`src/rtl/clk_div_pkg.sv`:
```
// Shared definitions for the programmable clock divider.
package clk_div_pkg;

    // Divider run state: IDLE while en is low, RUN while en is high.
    typedef enum logic {
        IDLE = 1'b0,
        RUN  = 1'b1
    } state_t;

    // Default width of counter, divisor and high-count.
    localparam int DEF_WIDTH = 28;

endpackage

```
`src/rtl/clk_div_prog.sv`:
```
// Programmable clock divider: period and high-phase length come from a
// double-buffered config (shadow -> active) so a running period is never
// disturbed by a new setting. clk_out and tick are registered.
module clk_div_prog
    import clk_div_pkg::*;
#(
    parameter int unsigned WIDTH        = DEF_WIDTH,
    parameter int unsigned DEFAULT_DIV  = 13,
    parameter int unsigned DEFAULT_HIGH = 6,
    parameter logic        IDLE_LEVEL   = 1'b0
) (
    input  logic             clk_in,
    input  logic             rst,
    input  logic             en,
    input  logic             cfg_load,
    input  logic [WIDTH-1:0] cfg_div,
    input  logic [WIDTH-1:0] cfg_high,
    output logic             clk_out,
    output logic             tick,
    output logic             cfg_pending
);

    // A divisor below 2 cannot produce a period with both phases, so it
    // is raised to 2 when it becomes active.
    function automatic logic [WIDTH-1:0] clamp_div(input logic [WIDTH-1:0] d);
        return (d < WIDTH'(2)) ? WIDTH'(2) : d;
    endfunction

    localparam logic [WIDTH-1:0] RST_DIV  = clamp_div(WIDTH'(DEFAULT_DIV));
    localparam logic [WIDTH-1:0] RST_HIGH = WIDTH'(DEFAULT_HIGH);

    state_t           r_state;
    logic [WIDTH-1:0] r_cnt;
    logic [WIDTH-1:0] r_div_a;
    logic [WIDTH-1:0] r_high_a;
    logic [WIDTH-1:0] r_div_s;
    logic [WIDTH-1:0] r_high_s;
    logic             r_pend;
    logic             r_clk;
    logic             r_tick;

    state_t           w_state_n;
    logic [WIDTH-1:0] w_cnt_n;
    logic [WIDTH-1:0] w_div_a_n;
    logic [WIDTH-1:0] w_high_a_n;
    logic [WIDTH-1:0] w_div_s_n;
    logic [WIDTH-1:0] w_high_s_n;
    logic             w_pend_n;
    logic             w_clk_n;
    logic             w_tick_n;
    logic             w_last;
    logic             w_xfer;

    assign w_last = (r_cnt == (r_div_a - WIDTH'(1)));

    // Next-state logic: counter, shadow/active transfer and the output
    // values that belong to the counter value entering the next cycle.
    always_comb begin
        w_state_n  = r_state;
        w_cnt_n    = r_cnt;
        w_div_a_n  = r_div_a;
        w_high_a_n = r_high_a;
        w_div_s_n  = r_div_s;
        w_high_s_n = r_high_s;
        w_pend_n   = r_pend;
        w_clk_n    = IDLE_LEVEL;
        w_tick_n   = 1'b0;
        w_xfer     = 1'b0;

        // A new write always lands in the shadow; last write wins.
        if (cfg_load) begin
            w_div_s_n  = cfg_div;
            w_high_s_n = cfg_high;
            w_pend_n   = 1'b1;
        end

        case (r_state)
            IDLE: begin
                w_cnt_n = '0;
                if (en) begin
                    w_state_n = RUN;
                    w_xfer    = r_pend && !cfg_load;
                end
            end
            RUN: begin
                if (!en) begin
                    w_state_n = IDLE;
                    w_cnt_n   = '0;
                end else if (w_last) begin
                    w_cnt_n = '0;
                    // A write on the wrap edge itself waits for the next wrap.
                    w_xfer  = r_pend && !cfg_load;
                end else begin
                    w_cnt_n = r_cnt + WIDTH'(1);
                end
            end
            default: begin
                w_state_n = IDLE;
                w_cnt_n   = '0;
            end
        endcase

        if (w_xfer) begin
            w_div_a_n  = clamp_div(r_div_s);
            w_high_a_n = r_high_s;
            w_pend_n   = 1'b0;
        end

        if (w_state_n == RUN) begin
            w_clk_n  = (w_cnt_n < w_high_a_n);
            w_tick_n = (w_cnt_n == (w_div_a_n - WIDTH'(1)));
        end
    end

    // State register; reset restores defaults and drops any pending write.
    always_ff @(posedge clk_in) begin
        if (rst) begin
            r_state  <= IDLE;
            r_cnt    <= '0;
            r_div_a  <= RST_DIV;
            r_high_a <= RST_HIGH;
            r_div_s  <= RST_DIV;
            r_high_s <= RST_HIGH;
            r_pend   <= 1'b0;
            r_clk    <= IDLE_LEVEL;
            r_tick   <= 1'b0;
        end else begin
            r_state  <= w_state_n;
            r_cnt    <= w_cnt_n;
            r_div_a  <= w_div_a_n;
            r_high_a <= w_high_a_n;
            r_div_s  <= w_div_s_n;
            r_high_s <= w_high_s_n;
            r_pend   <= w_pend_n;
            r_clk    <= w_clk_n;
            r_tick   <= w_tick_n;
        end
    end

    assign clk_out     = r_clk;
    assign tick        = r_tick;
    assign cfg_pending = r_pend;

endmodule
```
`config.mk`:
```
export PLATFORM = ihp-sg13g2
export DESIGN_NAME = clk_div_prog
export DESIGN_NICKNAME = d
export VERILOG_FILES = /design/src/rtl/clk_div_pkg.sv /design/src/rtl/clk_div_prog.sv
export SDC_FILE = /design/constraint.sdc
export NUM_CORES = 1
export LEC_CHECK = 0
export BUFFER_PORTS_ARGS = -buffer_cell sg13g2_buf_2
export CAP_MARGIN = 20
export CORE_AREA = 18 18 221 224
export DETAILED_ROUTE_END_ITERATION = 10
export DIE_AREA = 0 0 239 242
export PLACE_DENSITY = 0.75
export SYNTH_ARGS = -nofsm -noshare
export SYNTH_HDL_FRONTEND = slang
export SYNTH_SLANG_ARGS = --single-unit
```
`constraint.sdc`:
```
create_clock -name clk_in -period 2.46 [get_ports clk_in]
set_input_delay 0.123 -clock clk_in [delete_from_list [all_inputs] [get_ports clk_in]]
set_output_delay 0.123 -clock clk_in [all_outputs]
set_load 0.005 [all_outputs]
```
`ihp-sg13g2_excerpts/config.mk`:
```
# Excerpt of ihp-sg13g2/config.mk
# A value set with ?= is a default, which the design's own settings replace.
export DONT_USE_CELLS += \
sg13g2_lgcp_1 \
sg13g2_sighold \
sg13g2_slgcp_1 \
sg13g2_dfrbp_2
export MIN_ROUTING_LAYER    ?= Metal2
export MAX_ROUTING_LAYER    ?= Metal5
```
`ihp-sg13g2_excerpts/tech.lef`:
```
# Excerpt of ihp-sg13g2/lef/sg13g2_tech.lef
LAYER Metal2
  TYPE ROUTING ;
  DIRECTION VERTICAL ;
  PITCH 0.48 ;
  WIDTH 0.20 ;
END Metal2
LAYER Metal3
  TYPE ROUTING ;
  DIRECTION HORIZONTAL ;
  PITCH 0.42 ;
  WIDTH 0.20 ;
END Metal3
LAYER Metal4
  TYPE ROUTING ;
  DIRECTION VERTICAL ;
  PITCH 0.48 ;
  WIDTH 0.20 ;
END Metal4
LAYER Metal5
  TYPE ROUTING ;
  DIRECTION HORIZONTAL ;
  PITCH 0.42 ;
  WIDTH 0.20 ;
END Metal5
# Excerpt of ihp-sg13g2/lef/sg13g2_stdcell.lef
SITE CoreSite
  CLASS CORE ;
  SIZE 0.48 BY 3.78 ;
END CoreSite
```
`ihp-sg13g2_excerpts/setRC.tcl`:
```
# Excerpt of ihp-sg13g2/setRC.tcl
# Resistance in kohm and capacitance in pF, per um of wire. Final timing uses extracted values instead.
set_layer_rc -layer Metal2 -resistance 2.53519E-03 -capacitance 1.69121E-04
set_layer_rc -layer Metal3 -resistance 1.54329E-03 -capacitance 1.82832E-04
set_layer_rc -layer Metal4 -resistance 6.31424E-04 -capacitance 1.66454E-04
set_layer_rc -layer Metal5 -resistance 6.84051E-04 -capacitance 8.57431E-05
set_wire_rc -signal -resistance 2.07259E-03 -capacitance 1.73072E-04
set_wire_rc -clock -resistance 2.48603E-03 -capacitance 1.44812E-04
```
`ihp-sg13g2_excerpts/cells.lib`:
```
/* An excerpt, not the whole library; the values are those that the flow read. It holds, for a
   selection of cell families, the type with the most total area after synthesis of the first run.
   Some cells of the worst setup path after layout of the first run are included. Delay tables are
   given for some arcs of that path, cut to the rows and columns near its slews and loads. Of an
   arc's conditions, only those that set its delay on the path are kept. Further tables are
   examples, with their first few index points only. Everything else is left out. */
/* ihp-sg13g2/lib/sg13g2_stdcell_typ_1p20V_25C.lib */
library (sg13g2_stdcell_typ_1p20V_25C) {
  delay_model : table_lookup;
  capacitive_load_unit (1,pf);
  leakage_power_unit : "1pW";
  time_unit : "1ns";
  voltage_unit : "1V";
  nom_temperature : 25;
  nom_voltage : 1.2;
  operating_conditions (sg13g2_stdcell_typ_1p20V_25C) {
    process : 1;
    temperature : 25;
    voltage : 1.2;
  }
  lu_table_template (TIMING_DELAY_7x7ds1) {
    variable_1 : input_net_transition;
    variable_2 : total_output_net_capacitance;
  }
  power_lut_template (passive_POWER_7x1ds1) {
    variable_1 : input_transition_time;
  }
  cell (sg13g2_a21oi_1) {
    area : 9.072;
    cell_leakage_power : 114.477;
    pin (Y) {
      direction : "output";
      function : "!((A1*A2)+B1)";
    }
    pin (A1) {
      direction : "input";
      capacitance : 0.00301392;
    }
    pin (A2) {
      direction : "input";
      capacitance : 0.00304949;
    }
    pin (B1) {
      direction : "input";
      capacitance : 0.00287829;
    }
  }
  cell (sg13g2_a221oi_1) {
    area : 14.5152;
    pin (Y) {
      direction : "output";
      function : "!((A1*A2)+(B1*B2)+C1)";
      timing () {
        related_pin : "B2";
        timing_sense : negative_unate;
        timing_type : combinational;
        when : "(A1 * !A2 * B1 * !C1)";
        cell_rise (TIMING_DELAY_7x7ds1) {
          index_1 ("0.0966, 0.174");
          index_2 ("0.001, 0.0234, 0.039");
          values ( \
            "0.136267, 0.33759, 0.475176", \
            "0.157489, 0.364341, 0.502094" \
          );
        }
      }
    }
    pin (A1) {
      direction : "input";
      capacitance : 0.00296655;
    }
    pin (A2) {
      direction : "input";
      capacitance : 0.00300247;
    }
    pin (B1) {
      direction : "input";
      capacitance : 0.00292453;
    }
    pin (B2) {
      direction : "input";
      capacitance : 0.00302059;
    }
    pin (C1) {
      direction : "input";
      capacitance : 0.0028559;
    }
  }
  cell (sg13g2_and4_2) {
    area : 16.3296;
    pin (X) {
      direction : "output";
      function : "(A*B*C*D)";
      timing () {
        related_pin : "D";
        timing_sense : positive_unate;
        timing_type : combinational;
        cell_rise (TIMING_DELAY_7x7ds1) {
          index_1 ("0.0186, 0.0966");
          index_2 ("0.001, 0.0468");
          values ( \
            "0.16799, 0.266941", \
            "0.1966, 0.295924" \
          );
        }
      }
    }
    pin (A) {
      direction : "input";
      capacitance : 0.00237367;
    }
    pin (B) {
      direction : "input";
      capacitance : 0.00249258;
    }
    pin (C) {
      direction : "input";
      capacitance : 0.00249039;
    }
    pin (D) {
      direction : "input";
      capacitance : 0.0024971;
    }
  }
  cell (sg13g2_buf_2) {
    area : 9.072;
    pin (X) {
      direction : "output";
      function : "A";
      timing () {
        related_pin : "A";
        timing_sense : positive_unate;
        timing_type : combinational;
        cell_rise (TIMING_DELAY_7x7ds1) {
          index_1 ("0.0186, 0.0966, 0.174");
          index_2 ("0.001, 0.0468");
          values ( \
            "0.0560683, 0.126202", \
            "0.0935084, 0.164723", \
            "0.117733, 0.190429" \
          );
        }
      }
    }
    pin (A) {
      direction : "input";
      capacitance : 0.00261926;
    }
  }
  cell (sg13g2_dfrbpq_1) {
    area : 48.9888;
    cell_leakage_power : 510.516;
    pin (Q) {
      direction : "output";
      function : "IQ";
      timing () {
        related_pin : "CLK";
        timing_sense : non_unate;
        timing_type : rising_edge;
        cell_fall (TIMING_DELAY_7x7ds1) {
          index_1 ("0.0186, 0.0966, 0.174");
          index_2 ("0.001, 0.0234");
          values ( \
            "0.154285, 0.209118", \
            "0.191894, 0.246853", \
            "0.217177, 0.272107" \
          );
        }
      }
    }
    pin (CLK) {
      direction : "input";
      capacitance : 0.00276968;
      internal_power () {
        rise_power (passive_POWER_7x1ds1) {
          index_1 ("0.0186, 0.0966, 0.174");
          values ( \
            "0.0110468, 0.0106605, 0.0106869" \
          );
        }
      }
    }
    pin (D) {
      direction : "input";
      capacitance : 0.00141962;
    }
    pin (RESET_B) {
      direction : "input";
      capacitance : 0.00508666;
    }
    ff (IQ,IQN) {
      clear : "RESET_B'";
      clocked_on : "CLK";
      next_state : "D";
    }
  }
  cell (sg13g2_mux2_1) {
    area : 18.144;
    cell_leakage_power : 246.339;
    pin (X) {
      direction : "output";
      function : "(!S*A0)+(S*A1)";
    }
    pin (A0) {
      direction : "input";
      capacitance : 0.00278055;
    }
    pin (A1) {
      direction : "input";
      capacitance : 0.00288461;
    }
    pin (S) {
      direction : "input";
      capacitance : 0.00505031;
    }
  }
  cell (sg13g2_nand2_1) {
    area : 7.2576;
    cell_leakage_power : 81.2456;
    pin (Y) {
      direction : "output";
      function : "!(A*B)";
    }
    pin (A) {
      direction : "input";
      capacitance : 0.00288593;
    }
    pin (B) {
      direction : "input";
      capacitance : 0.00297812;
    }
  }
  cell (sg13g2_nand4_1) {
    area : 10.8864;
    pin (Y) {
      direction : "output";
      function : "!(A*B*C*D)";
      timing () {
        related_pin : "C";
        timing_sense : negative_unate;
        timing_type : combinational;
        cell_fall (TIMING_DELAY_7x7ds1) {
          index_1 ("0.0186, 0.0966");
          index_2 ("0.001, 0.0234");
          values ( \
            "0.0791897, 0.257114", \
            "0.10484, 0.287102" \
          );
        }
      }
    }
    pin (A) {
      direction : "input";
      capacitance : 0.00287103;
    }
    pin (B) {
      direction : "input";
      capacitance : 0.00301034;
    }
    pin (C) {
      direction : "input";
      capacitance : 0.00302907;
    }
    pin (D) {
      direction : "input";
      capacitance : 0.00299934;
    }
  }
  cell (sg13g2_nor2_1) {
    area : 7.2576;
    cell_leakage_power : 82.9235;
    pin (Y) {
      direction : "output";
      function : "!(A+B)";
    }
    pin (A) {
      direction : "input";
      capacitance : 0.00304068;
    }
    pin (B) {
      direction : "input";
      capacitance : 0.00291906;
    }
  }
  cell (sg13g2_nor4_2) {
    area : 21.7728;
    pin (Y) {
      direction : "output";
      function : "!(A+B+C+D)";
      timing () {
        related_pin : "A";
        timing_sense : negative_unate;
        timing_type : combinational;
        cell_rise (TIMING_DELAY_7x7ds1) {
          index_1 ("0.0186, 0.0966");
          index_2 ("0.001, 0.0468");
          values ( \
            "0.111204, 0.386114", \
            "0.13666, 0.41212" \
          );
        }
      }
    }
    pin (A) {
      direction : "input";
      capacitance : 0.00575888;
    }
    pin (B) {
      direction : "input";
      capacitance : 0.00571716;
    }
    pin (C) {
      direction : "input";
      capacitance : 0.00567206;
    }
    pin (D) {
      direction : "input";
      capacitance : 0.00553397;
    }
  }
}
```
## The excerpt's cells in the synthesized netlist of the first run

Cells by type:

| cell type | count | area of all instances (µm²) |
|---|---|---|
| dfrbpq_1 | 144 | 7054.4 |
| mux2_1 | 55 | 997.9 |
| a21oi_1 | 107 | 970.7 |
| nand2_1 | 106 | 769.3 |
| nor2_1 | 99 | 718.5 |
| a221oi_1 | 29 | 420.9 |
| nand4_1 | 29 | 315.7 |
| buf_2 | 25 | 226.8 |
| nor4_2 | 5 | 108.9 |
| and4_2 | 1 | 16.3 |
| other types (25) | 706 | 7135.3 |
| total | 1306 | 18734.8 |

## Worst setup path after layout of the first run, arc by arc

Extracted parasitics: loads include the wires, and delays are computed at the effective capacitance, not at the whole load.

| start of the path | value |
|---|---|
| kind | reg2reg |
| clock arrival at the launching flip-flop | 0.3677 ns |

Arcs:

| cell type | arc | edges | input wire delay (ns) | input transition (ns) | output load (pF) | arc delay (ns) | arrival at the output (ns) |
|---|---|---|---|---|---|---|---|
| dfrbpq_1 | CLK -> Q | rise -> fall | 0.0000 | 0.0263 | 0.0101 | 0.1801 | 0.5478 |
| nor4_2 | A -> Y | fall -> rise | 0.0001 | 0.0395 | 0.0162 | 0.2094 | 0.7573 |
| and4_1 | B -> X | rise -> rise | 0.0002 | 0.1898 | 0.0153 | 0.2385 | 0.9960 |
| mux2_1 | S -> X | rise -> fall | 0.0001 | 0.0865 | 0.0071 | 0.1855 | 1.1817 |
| a221oi_1 | C1 -> Y | fall -> rise | 0.0001 | 0.0456 | 0.0086 | 0.1280 | 1.3098 |
| and4_1 | D -> X | rise -> rise | 0.0001 | 0.1713 | 0.0104 | 0.2228 | 1.5327 |
| and4_2 | D -> X | rise -> rise | 0.0002 | 0.0662 | 0.0310 | 0.2497 | 1.7826 |
| buf_2 | A -> X | rise -> rise | 0.0009 | 0.0987 | 0.0079 | 0.1049 | 1.8884 |
| o21ai_1 | A2 -> Y | rise -> fall | 0.0001 | 0.0309 | 0.0109 | 0.0854 | 1.9739 |
| a221oi_1 | B2 -> Y | fall -> rise | 0.0001 | 0.1103 | 0.0040 | 0.1669 | 2.1409 |
| buf_2 | A -> X | rise -> rise | 0.0000 | 0.1220 | 0.0234 | 0.1363 | 2.2772 |
| buf_1 | A -> X | rise -> rise | 0.0004 | 0.0598 | 0.0075 | 0.0864 | 2.3640 |
| buf_2 | A -> X | rise -> rise | 0.0001 | 0.0404 | 0.0110 | 0.0818 | 2.4459 |
| nand4_1 | C -> Y | rise -> fall | 0.0001 | 0.0339 | 0.0091 | 0.1486 | 2.5946 |
| a221oi_1 | C1 -> Y | fall -> rise | 0.0001 | 0.1353 | 0.0079 | 0.1540 | 2.7486 |
| mux2_1 | A1 -> X | rise -> rise | 0.0001 | 0.1630 | 0.0051 | 0.1400 | 2.8887 |
| a221oi_1 | A1 -> Y | rise -> fall | 0.0001 | 0.0446 | 0.0074 | 0.0925 | 2.9812 |
| nor4_2 | A -> Y | fall -> rise | 0.0001 | 0.0911 | 0.0016 | 0.1386 | 3.1199 |

| end of the path | value |
|---|---|
| data arrival time | 3.1199 ns |
| required time | 2.6969 ns |
| slack | -0.4230 ns |

==> results of run 1 <==
==> layout make-up <==
type                       instances  area, sq um  area share, %
clock buffer                      49         1500           5.75
sequential                       144         7060           27.0
timing repair buffer             633         5710           21.8
clock inverter                    16         87.1          0.333
multi-input combinational       1001        10500           40.3
inverter                          39          212          0.812
tie                              144         1050           4.00
==> per-layer routing <==
metal	vias to the layer above	routed length [um]	global-route usage [%]	share of wire, %
Metal2	5812	26700	31.3	49
Metal3	745	23300	18.4	42
Metal4	20	4770	0.926	8.7
Metal1	5964	-	-	-
Metal5	-	125	0	0.23
==> how the worst min path moves through the flow <==
stage / endpoint / slack (ns) / start
2_1_floorplan: r_state$_SDFF_PP0_ / 0.23 / en
3_3_place_gp: r_high_s[24]$_SDFFE_PP0P_ / 0.30 / r_high_s[24]$_SDFFE_PP0P_
3_5_place_dp: r_high_s[4]$_SDFFE_PP0P_ / 0.30 / r_high_s[4]$_SDFFE_PP0P_
4_1_cts: r_div_s[3]$_SDFFE_PP1P_ / 0.002 / cfg_div[3]
5_1_grt: r_state$_SDFF_PP0_ / 0.05 / en
6_report: r_state$_SDFF_PP0_ / 0.09 / en
==> report_power, final <==
part	internal, mW	switching [mW]
logic	0.221	0.241
clock network	1.95	0.930
registers	3.22	0.0366
==> per-stage QoR <==
step           setup WS, ns  std cells  utilization [%]
2_1_floorplan        -0.137       1449                -
3_3_place_gp         -0.358       1865             55.5
3_5_place_dp         -0.479       1865             55.5
4_1_cts              -0.333       2002             62.1
5_1_grt              -0.568       2026             63.3
6_report             -0.423       2026             63.3
==> flip-flops by register name, indices dropped and copies added (netlist names) <==
signal	cells
cfg_pending	1
clk_out	1
r_state	1
r_high_a	28
tick	1
r_high_s	28
r_div_s	28
r_cnt	28
r_div_a	28
==> Yosys cell counts <==
library cell,n,area [sq um]
nand3b_1,16,203
buf_2,25,227
or2_1,15,136
buf_4,13,189
nand2_1,106,769
a21oi_1,107,971
a221oi_1,29,421
nor2b_1,53,481
inv_1,39,212
nand3_1,70,635
buf_1,80,581
nor2_1,99,719
a21oi_2,1,14.5
nor2_2,1,10.9
buf_8,3,70.8
nor4_1,33,359
and4_1,17,247
nor3_2,2,32.7
dfrbpq_1,144,7050
a21o_1,13,165
and2_1,24,218
o21ai_1,72,653
mux2_1,55,998
nor3_1,42,381
xnor2_1,48,697
xor2_1,29,421
and3_1,18,229
tiehi,1,7.26
nand2b_1,71,644
nor4_2,5,109
and4_2,1,16.3
a22oi_1,19,206
or3_1,19,241
nand4_1,29,316
or4_1,7,102
==> critical path, stage by stage (launching register included) <==
cell and delay, ns:
dfrbpq_1 0.18, nor4_2 0.21, and4_1 0.24, mux2_1 0.19, a221oi_1 0.13, and4_1 0.22, and4_2 0.25, buf_2 0.10
o21ai_1 0.09, a221oi_1 0.17, buf_2 0.14, buf_1 0.09, buf_2 0.08, nand4_1 0.15, a221oi_1 0.15, mux2_1 0.14
a221oi_1 0.09, nor4_2 0.14
==> cell families (layout without fill, tap and decap cells) <==
group | Yosys count | after routing
simple gates | 628 | 628
compound gates | 241 | 241
xor+xnor | 77 | 77
other cells | 1 | 144
buf+inv | 160 | 737
mux | 55 | 55
flops | 144 | 144
==> repair_timing <==
| action | CTS | global route |
|---|---|---|
| gates resized for setup | 19 | 36 |
| hold buffers | 58 | 2 |
| pin swaps | 17 | 27 |
| endpoints found under the setup margin | 2 | 24 |
| endpoints found under the hold margin | 54 | 2 |
| setup buffers | 14 | 22 |
==> impl_metrics.toml, run 1 <==
[timing]
timing.final.ws_setup_ns = -0.423
period_share_pct = 117
hold_viol = 0
rsz0062_at_grt = "yes"
whs_ns = 0.0889
fmax_mhz = 347
min_period_ns = 2.88
finClkSkew_ns = 0.0118
drv_fanout = 1
slew_violations = 0
tightest_slew_ns = 0.434
relSlewSlack_pct = 82.7
setup_tns_ns = -0.758
setup_viol = 2

[clocking]
cts_buffers = 49
clk_path_buf_depth = 3
clkTransAtPathRegs_ns = 0.03
clk_latency_ns = 0.38
cts_tree = "done"
cts_num_sinks = 144
root_buffer = "buf_8"
cts-htree-levels = 5

[synthesis]
synth_xor_area_share_pct = 5.97
yosys.area_share.simple_pct = 31.2
muxShareOfSynthArea_pct = 5.33
ys_seq_area_share_pct = 37.7
yosys_warnings = 1
yosysUniqueCellTypes = 35
synth-compound-area-share_pct = 13.0
netlist_area_sq_mm = 0.0187
syn_avg_cell_area_sq_um = 14.3
synth-seq-cells = 144
synth_comb_area_leader = "simple AND/OR/NAND/NOR gates"
synth_cells = 1306

[global_route]
grt_pass1_wl_um = 82400
grt_pass1_vias = 11826
grt_remaining_overflow = 0
antenna_found_initial = 0
grt_use_total_pct = 12.3
grt_start_max_net_pins = 17

[detailed_routing]
drc = 0
antenna_left = 0
drt_wl_total_um = 54900
viasPerCell = 6.19
dr.first_iter.drc_count = 957
wl_per_cell_um = 27.1
num_vias = 12541
dr.pass1.iters = 5

[die]
coreArea_sq_mm = 0.0413
die_area_sq_mm = 0.0578
well_tap_count = 0
io_pins = 63
die_h_um = 242
die_w_um = 239
fp-row-count = 54
initial_core_util_pct = 45.3

[placed_design]
portBuffers = 62
place.gp.congestion = 0.558
dpl_cell_area_sq_mm = 0.0230
dpl.hpwl_um = 39100

[setup_path]
critPathMaxFanout = 5
rrSetupSlack_ns = -0.42
critPathRequiredTime_ns = 2.70
reg2reg_from = "r_div_a[5]$_SDFF_PP0_"
startpoint = "r_div_a[5]$_SDFF_PP0_"
critPathLaunchType = "register"
crit_end = "tick$_SDFF_PP0_"
worstSetupPathType = "register to register"
r2r_cells = 17
r2r_end = "tick$_SDFF_PP0_"
crit_arrival_ns = 3.12
crit_path_end_kind = "register"

[layout]
drive_gt1_share_pct = 10.9
mostFrequentLayoutCell = "buf_1"
mostFrequentLayoutCells = "buf_1, tiehi, dfrbpq_1, buf_2"
finalInstanceArea_sq_mm = 0.0262
area_growth_pct = 39.6
antennaDiodeCount = 0
nNetsFinal = 2072
nFillCells = 1968

[flow_run]
cap_violations = 0

[hold_path]
holdCritPathClass = "input port to register"
whs_path_depth = 3

[status]
violations = "fanout limit, setup timing"
status = "finished with violations"

[power_and_ir_drop]
powerDensity_mw_per_mm2 = 252
finalPower_mw = 6.60
power.leakage_nw = 1150
vdd_ir_drop_max_mv = 5.86
No activity file was read; power rests on OpenSTA's default activity.
==> run 2, diff against run 1 <==
--- a/config.mk
+++ b/config.mk
@@ -11,5 +11,5 @@
 export DETAILED_ROUTE_END_ITERATION = 10
 export DIE_AREA = 0 0 239 242
-export PLACE_DENSITY = 0.75
+export PLACE_DENSITY = 0.72
 export SYNTH_ARGS = -nofsm -noshare
 export SYNTH_HDL_FRONTEND = slang
==> constraint.sdc (replaced) <==
create_clock -name clk_in -period 3 [get_ports clk_in]
set_input_delay 0.6 -clock clk_in [delete_from_list [all_inputs] [get_ports clk_in]]
set_output_delay 0.6 -clock clk_in [all_outputs]
set_load 0.005 [all_outputs]
==> run 2 against run 1 <==
The flow finishes with violations (fanout limit). Clock-buffer cell count unchanged. First-iteration DRC count fell by 28%. Combinational power shrank 41%.
==> impl_metrics.toml, run 2 (synthesis results as in run 1) <==
[setup_path]
critPathLaunchType = "register"
reg2reg_from = "r_div_a[21]$_SDFF_PP0_"
crit_path_max_incr_delay_ns = 0.29
r2r_cells = 16
crit_slowest_cell = "and4_2"
worstSetupPathType = "register to register"
crit_top_cell = "a221oi_1"
rrSetupSlack_ns = 0.05
r2r_end = "tick$_SDFF_PP0_"
critPathRequiredTime_ns = 3.23
crit_chain = "nor4_2, and4_2, buf_1, a221oi_1, a21o_1, a221oi_1, and4_2, buf_1, o21ai_1, a221oi_1, buf_4, and4_1, o21ai_1, a221oi_1, nand4_1, nor4_2"
crit_path_end_kind = "register"
critPathMaxFanout = 8
crit_arrival_ns = 3.18

[detailed_routing]
viasPerCell = 6.45
dr.pass1.iters = 5
num_vias = 10530
dr_wl_metal3_um = 20900
drc = 0
dr_wl_metal4_um = 3090
antenna_left = 0
drt_wl_total_um = 44800
dr.first_iter.drc_count = 690
wirelength_metal2_um = 20800
wl_per_cell_um = 27.5

[power_and_ir_drop]
seqPwrFrac_pct = 50.8
power.leakage_nw = 1300
netSwitchingFraction_pct = 17.3
vdd_ir_drop_max_mv = 3.79
powerDensity_mw_per_mm2 = 234
p_comb_share_pct = 5.2
p_int_mw = 4.36
switchingPower_mw = 0.912
clkPwrFrac_pct = 44.0

[layout]
drive_gt1_share_pct = 11.8
nFillCells = 2324
mostFrequentLayoutCell = "tiehi"
multi_input_area_sq_mm = 0.0105
seqCellArea_sq_mm = 0.00707
antennaDiodeCount = 0
finalInstanceArea_sq_mm = 0.0225
mostFrequentLayoutCells = "tiehi, buf_1, dfrbpq_1, a21oi_1, nand2_1"
area_growth_pct = 20.2
final_util_pct = 54.4
nNetsFinal = 1679

[status]
status = "finished with violations"
violations = "fanout limit"

[timing]
hold_viol = 0
drv_fanout = 1
rsz0062_at_grt = "yes"
slew_violations = 0
tightest_slew_ns = 0.389
finClkSkew_ns = 0.00548
min_period_ns = 2.95
fmax_mhz = 339
relSlewSlack_pct = 84.5
period_share_pct = 98.3
setup_viol = 0

[hold_path]
hp-start = "r_high_s[24]$_SDFFE_PP0P_"
holdCritPathClass = "register to register"
whs_path_depth = 2
hold_end = "r_high_s[24]$_SDFFE_PP0P_"

[die]
die_area_sq_mm = 0.0578
initial_core_util_pct = 45.3
die_h_um = 242
io_pins = 63
die_w_um = 239
fp-row-count = 54
coreArea_sq_mm = 0.0413
well_tap_count = 0

[clocking]
cts_tree = "done"
cts-htree-levels = 5
clkTransAtPathRegs_ns = 0.03
clk_latency_ns = 0.37
root_buffer = "buf_8"
holdBufCountCts = 0
clk_path_buf_depth = 3
cts_num_sinks = 144
cts_buffers = 49

[global_route]
antenna_found_initial = 0
grt_remaining_overflow = 0
grt_pass1_vias = 10109
grt_start_max_net_pins = 17
grt_use_total_pct = 10.0
grt_pass1_wl_um = 67600

[flow_run]
cap_violations = 0

[placed_design]
portBuffers = 62
dpl.hpwl_um = 35700
place.gp.congestion = 0.534
dpl_cell_area_sq_mm = 0.0204
## run 2: power by group through the flow
stage               combinational, mW  clock (mW)  sequential [mW]
floorplan                       0.178           0             2.68
global placement                0.252           0             2.70
detailed placement              0.256           0             2.70
CTS                             0.259        2.32             2.68
global route                    0.300        2.42             2.68
finish                          0.274        2.32             2.68
## run 2: worst max-delay path by stage
stage | cells after the start | to | from | slack [ns]
6_report | 16 | tick$_SDFF_PP0_ | r_div_a[21]$_SDFF_PP0_ | 0.05
5_1_grt | 17 | tick$_SDFF_PP0_ | r_div_a[12]$_SDFF_PP0_ | -0.06
4_1_cts | 17 | tick$_SDFF_PP0_ | r_div_a[8]$_SDFF_PP0_ | 0.007
3_5_place_dp | 16 | tick$_SDFF_PP0_ | r_div_a[21]$_SDFF_PP0_ | -0.13
3_3_place_gp | 16 | tick$_SDFF_PP0_ | r_div_a[21]$_SDFF_PP0_ | -0.08
2_1_floorplan | 18 | tick$_SDFF_PP0_ | r_div_a[15]$_SDFF_PP0_ | 0.30
## run 2: through the flow
stage	worst slack, ns	instances	hold slack (ns)	total power [mW]	setup TNS, ns
6_report	0.0520	1633	0.308	5.27	0
5_1_grt	-0.0584	1633	0.321	5.40	-0.0922
4_1_cts	0.00741	1600	0.310	5.26	0
3_5_place_dp	-0.126	1530	0.302	2.96	-0.197
3_3_place_gp	-0.0842	1530	0.295	2.95	-0.0842
2_1_floorplan	0.299	1449	0.283	2.86	0
## run 2: final cells by class
class / instances / share of cell area, %
clock buffer: 49 / 6.68
clock inverter: 16 / 0.387
timing repair buffer: 240 / 9.31
tie: 144 / 4.64
inverter: 39 / 0.943
multi-input combinational: 1001 / 46.6
sequential: 144 / 31.4
## run 2: what timing repair did
action,CTS,global route
endpoints found under the setup margin,2,2
pin swaps,6,50
setup buffers,5,34
resized for setup,5,60
## run 2: routing by layer
| metal | vias up | share of wire (%) | GRT usage (%) |
|---|---|---|---|
| Metal1 | 5168 | - | - |
| Metal2 | 4863 | 46 | 23.6 |
| Metal3 | 488 | 47 | 16.7 |
| Metal4 | 11 | 6.9 | 0.539 |
| Metal5 | - | 0.20 | 0 |
## run 2: worst max-delay path: cells and delay by family (launching register included)
kind	cells	cell delay [ns]
AO/OA/AOI/OAI	7	1.04
AND/OR/NAND/NOR	6	1.21
buffers and inverters	3	0.34
flip-flops	1	0.20
==> run 3, diff against run 2 <==
Settings changed: CELL_PAD_IN_SITES_DETAIL_PLACEMENT from default to 0, CELL_PAD_IN_SITES_GLOBAL_PLACEMENT from default to 1, PLACE_DENSITY 0.72 to 0.86.
==> run 3 against run 2 <==
The run still ends with fanout limit unresolved. Via count down 1.7%. Design area about the same. Total power about the same. Maximum frequency up 0.67%. Non-clock buffer count up 10. Hold slack worse by 0.0015 ns. Die area unchanged. Global-route usage up 0.11 points. Sequential power about the same. Largest cell class unchanged.
==> impl_metrics.toml, run 3 (synthesis results as in run 1) <==
[status]
status = "finished with violations"
violations = "fanout limit"

[clocking]
clk_latency_ns = 0.37
cts_num_sinks = 144
cts_tree = "done"
clkTransAtPathRegs_ns = 0.03
clk_path_buf_depth = 3
cts-htree-levels = 5
root_buffer = "buf_8"
cts_buffers = 49

[layout]
area_growth_pct = 20.1
nNetsFinal = 1689
final_util_pct = 54.4
mostFrequentLayoutCell = "buf_1"
mostFrequentLayoutCells = "buf_1, tiehi, dfrbpq_1, a21oi_1, nand2_1"
antennaDiodeCount = 0
drive_gt1_share_pct = 11.0

[placed_design]
portBuffers = 62
dpl.hpwl_um = 35800
place.gp.congestion = 0.536

[die]
die_w_um = 239
well_tap_count = 0
io_pins = 63
coreArea_sq_mm = 0.0413
die_area_sq_mm = 0.0578
die_h_um = 242
initial_core_util_pct = 45.3
fp-row-count = 54

[global_route]
grt_remaining_overflow = 0
use_metal2_pct = 23.8
grt_start_max_net_pins = 17
grt_pass1_vias = 10019
grt_pass1_wl_um = 68000
antenna_found_initial = 0
grt_use_total_pct = 10.1
grt_use_metal3_pct = 17.2
grt-busiest-layer = "Metal2"
grt_use_metal4_pct = 0.175

[detailed_routing]
wl_per_cell_um = 27.3
drt_wl_total_um = 44900
num_vias = 10347
dr_wl_metal3_um = 21300
dr.first_iter.drc_count = 637
drc = 0
antenna_left = 0
wirelength_metal2_um = 21100
dr_wl_metal4_um = 2420
viasPerCell = 6.30
dr.pass1.iters = 5

[setup_path]
crit_top_cell = "a221oi_1"
r2r_cells = 16
startpoint = "r_div_a[5]$_SDFF_PP0_"
reg2reg_from = "r_div_a[5]$_SDFF_PP0_"
rrSetupSlack_ns = 0.07
critPathMaxFanout = 7
worstSetupPathType = "register to register"
critPathLaunchType = "register"
critPathRequiredTime_ns = 3.23
crit_end = "tick$_SDFF_PP0_"
crit_arrival_ns = 3.16
crit_slowest_cell = "and4_1"
crit_path_end_kind = "register"
crit_path_max_incr_delay_ns = 0.24
crit_chain = "nor4_2, and4_1, mux2_1, a221oi_1, buf_1, nand4_1, nor4_1, buf_4, buf_1, nor3_1, or3_1, a221oi_1, o21ai_1, a221oi_1, nand4_1, nor4_2"
r2r_end = "tick$_SDFF_PP0_"

[power_and_ir_drop]
powerDensity_mw_per_mm2 = 234
p_int_mw = 4.36
power.leakage_nw = 1290
seqPwrFrac_pct = 50.8
vdd_ir_drop_max_mv = 5.13
finalPower_mw = 5.27
p_comb_share_pct = 5.2
switchingPower_mw = 0.908
netSwitchingFraction_pct = 17.2
clkPwrFrac_pct = 43.9

[timing]
period_share_pct = 97.6
fmax_mhz = 341
min_period_ns = 2.93
drv_fanout = 1
finClkSkew_ns = 0.00508
relSlewSlack_pct = 81.6
tightest_slew_ns = 0.462
setup_viol = 0
hold_viol = 0
slew_violations = 0

[flow_run]
cap_violations = 0

[hold_path]
holdCritPathClass = "register to register"
whs_path_depth = 2
==> run 3: changes by cell type in the layout (fill, tap and decap cells not counted), moves of 3 or more <==
cell      previous run  this run
dfrbpq_2             8         4
nor2_2               6         3
mux2_1              52        55
dfrbpq_1           136       140
buf_1              138       149
nor2_1              94        97
buf_4               15         9
buf_2               81        87
mux2_2               3         0
==> run 3: stage by stage <==
stage	setup TNS, ns	worst slack (ns)	hold slack (ns)	cells	cell area, sq um
finish	0	0.0717	0.307	1643	22500
global route	-0.0718	-0.0423	0.328	1643	22500
CTS	0	0.0170	0.310	1619	22200
detailed placement	-0.00456	-0.00456	0.300	1550	20500
global placement	0	0.0308	0.295	1550	20500
floorplan	0	0.299	0.283	1449	19800
==> run 3: cell type report <==
type | instances | area, sq um
Clock buffer | 49 | 1500
Sequential cell | 144 | 7060
Tie cell | 144 | 1050
Fill cell | 2364 | 18800
Inverter | 39 | 214
Multi-Input combinational cell | 1001 | 10500
Timing Repair Buffer | 250 | 2120
Clock inverter | 16 | 87.1
==> run 3: timing repair <==
item,in CTS,in global routing
pin swaps,3,38
endpoints found under the hold margin,0,0
setup endpoints to repair,1,2
gates resized for setup,2,38
setup buffers,4,25
hold buffers,0,0
==> run 3: routing by layer <==
metal | vias up | share of wire, %
Metal1 | 5188 | -
Metal2 | 4729 | 47
Metal3 | 415 | 47
Metal4 | 15 | 5.4
Metal5 | - | 0.19
==> run 3: worst min path at each step <==
stage | slack, ns | to | start
6_report | 0.31 | r_high_s[18]$_SDFFE_PP0P_ | r_high_s[18]$_SDFFE_PP0P_
5_1_grt | 0.33 | r_high_s[12]$_SDFFE_PP0P_ | r_high_s[12]$_SDFFE_PP0P_
4_1_cts | 0.31 | r_high_s[18]$_SDFFE_PP0P_ | r_high_s[18]$_SDFFE_PP0P_
3_5_place_dp | 0.30 | r_high_s[10]$_SDFFE_PP0P_ | r_high_s[10]$_SDFFE_PP0P_
3_3_place_gp | 0.29 | r_high_s[16]$_SDFFE_PP0P_ | r_high_s[16]$_SDFFE_PP0P_
2_1_floorplan | 0.28 | r_high_s[12]$_SDFFE_PP0P_ | r_high_s[12]$_SDFFE_PP0P_
==> run 3: worst max-delay path, delay by kind of cell, from the launching register on <==
kind                   cells  cell delay (ns)
and+or+nand+nor            8             1.43
AOI/OAI and AO/OA          4             0.58
buffers and inverters      3             0.44
DFF                        1             0.18
muxes                      1             0.18
==> run 3: power by group through the flow <==
stage | registers, mW | clock network [mW] | logic, mW
after floorplan | 2.68 | 0 | 0.178
after global placement | 2.70 | 0 | 0.256
after detailed placement | 2.70 | 0 | 0.260
after CTS | 2.68 | 2.33 | 0.262
after global routing | 2.68 | 2.43 | 0.302
final | 2.68 | 2.31 | 0.276
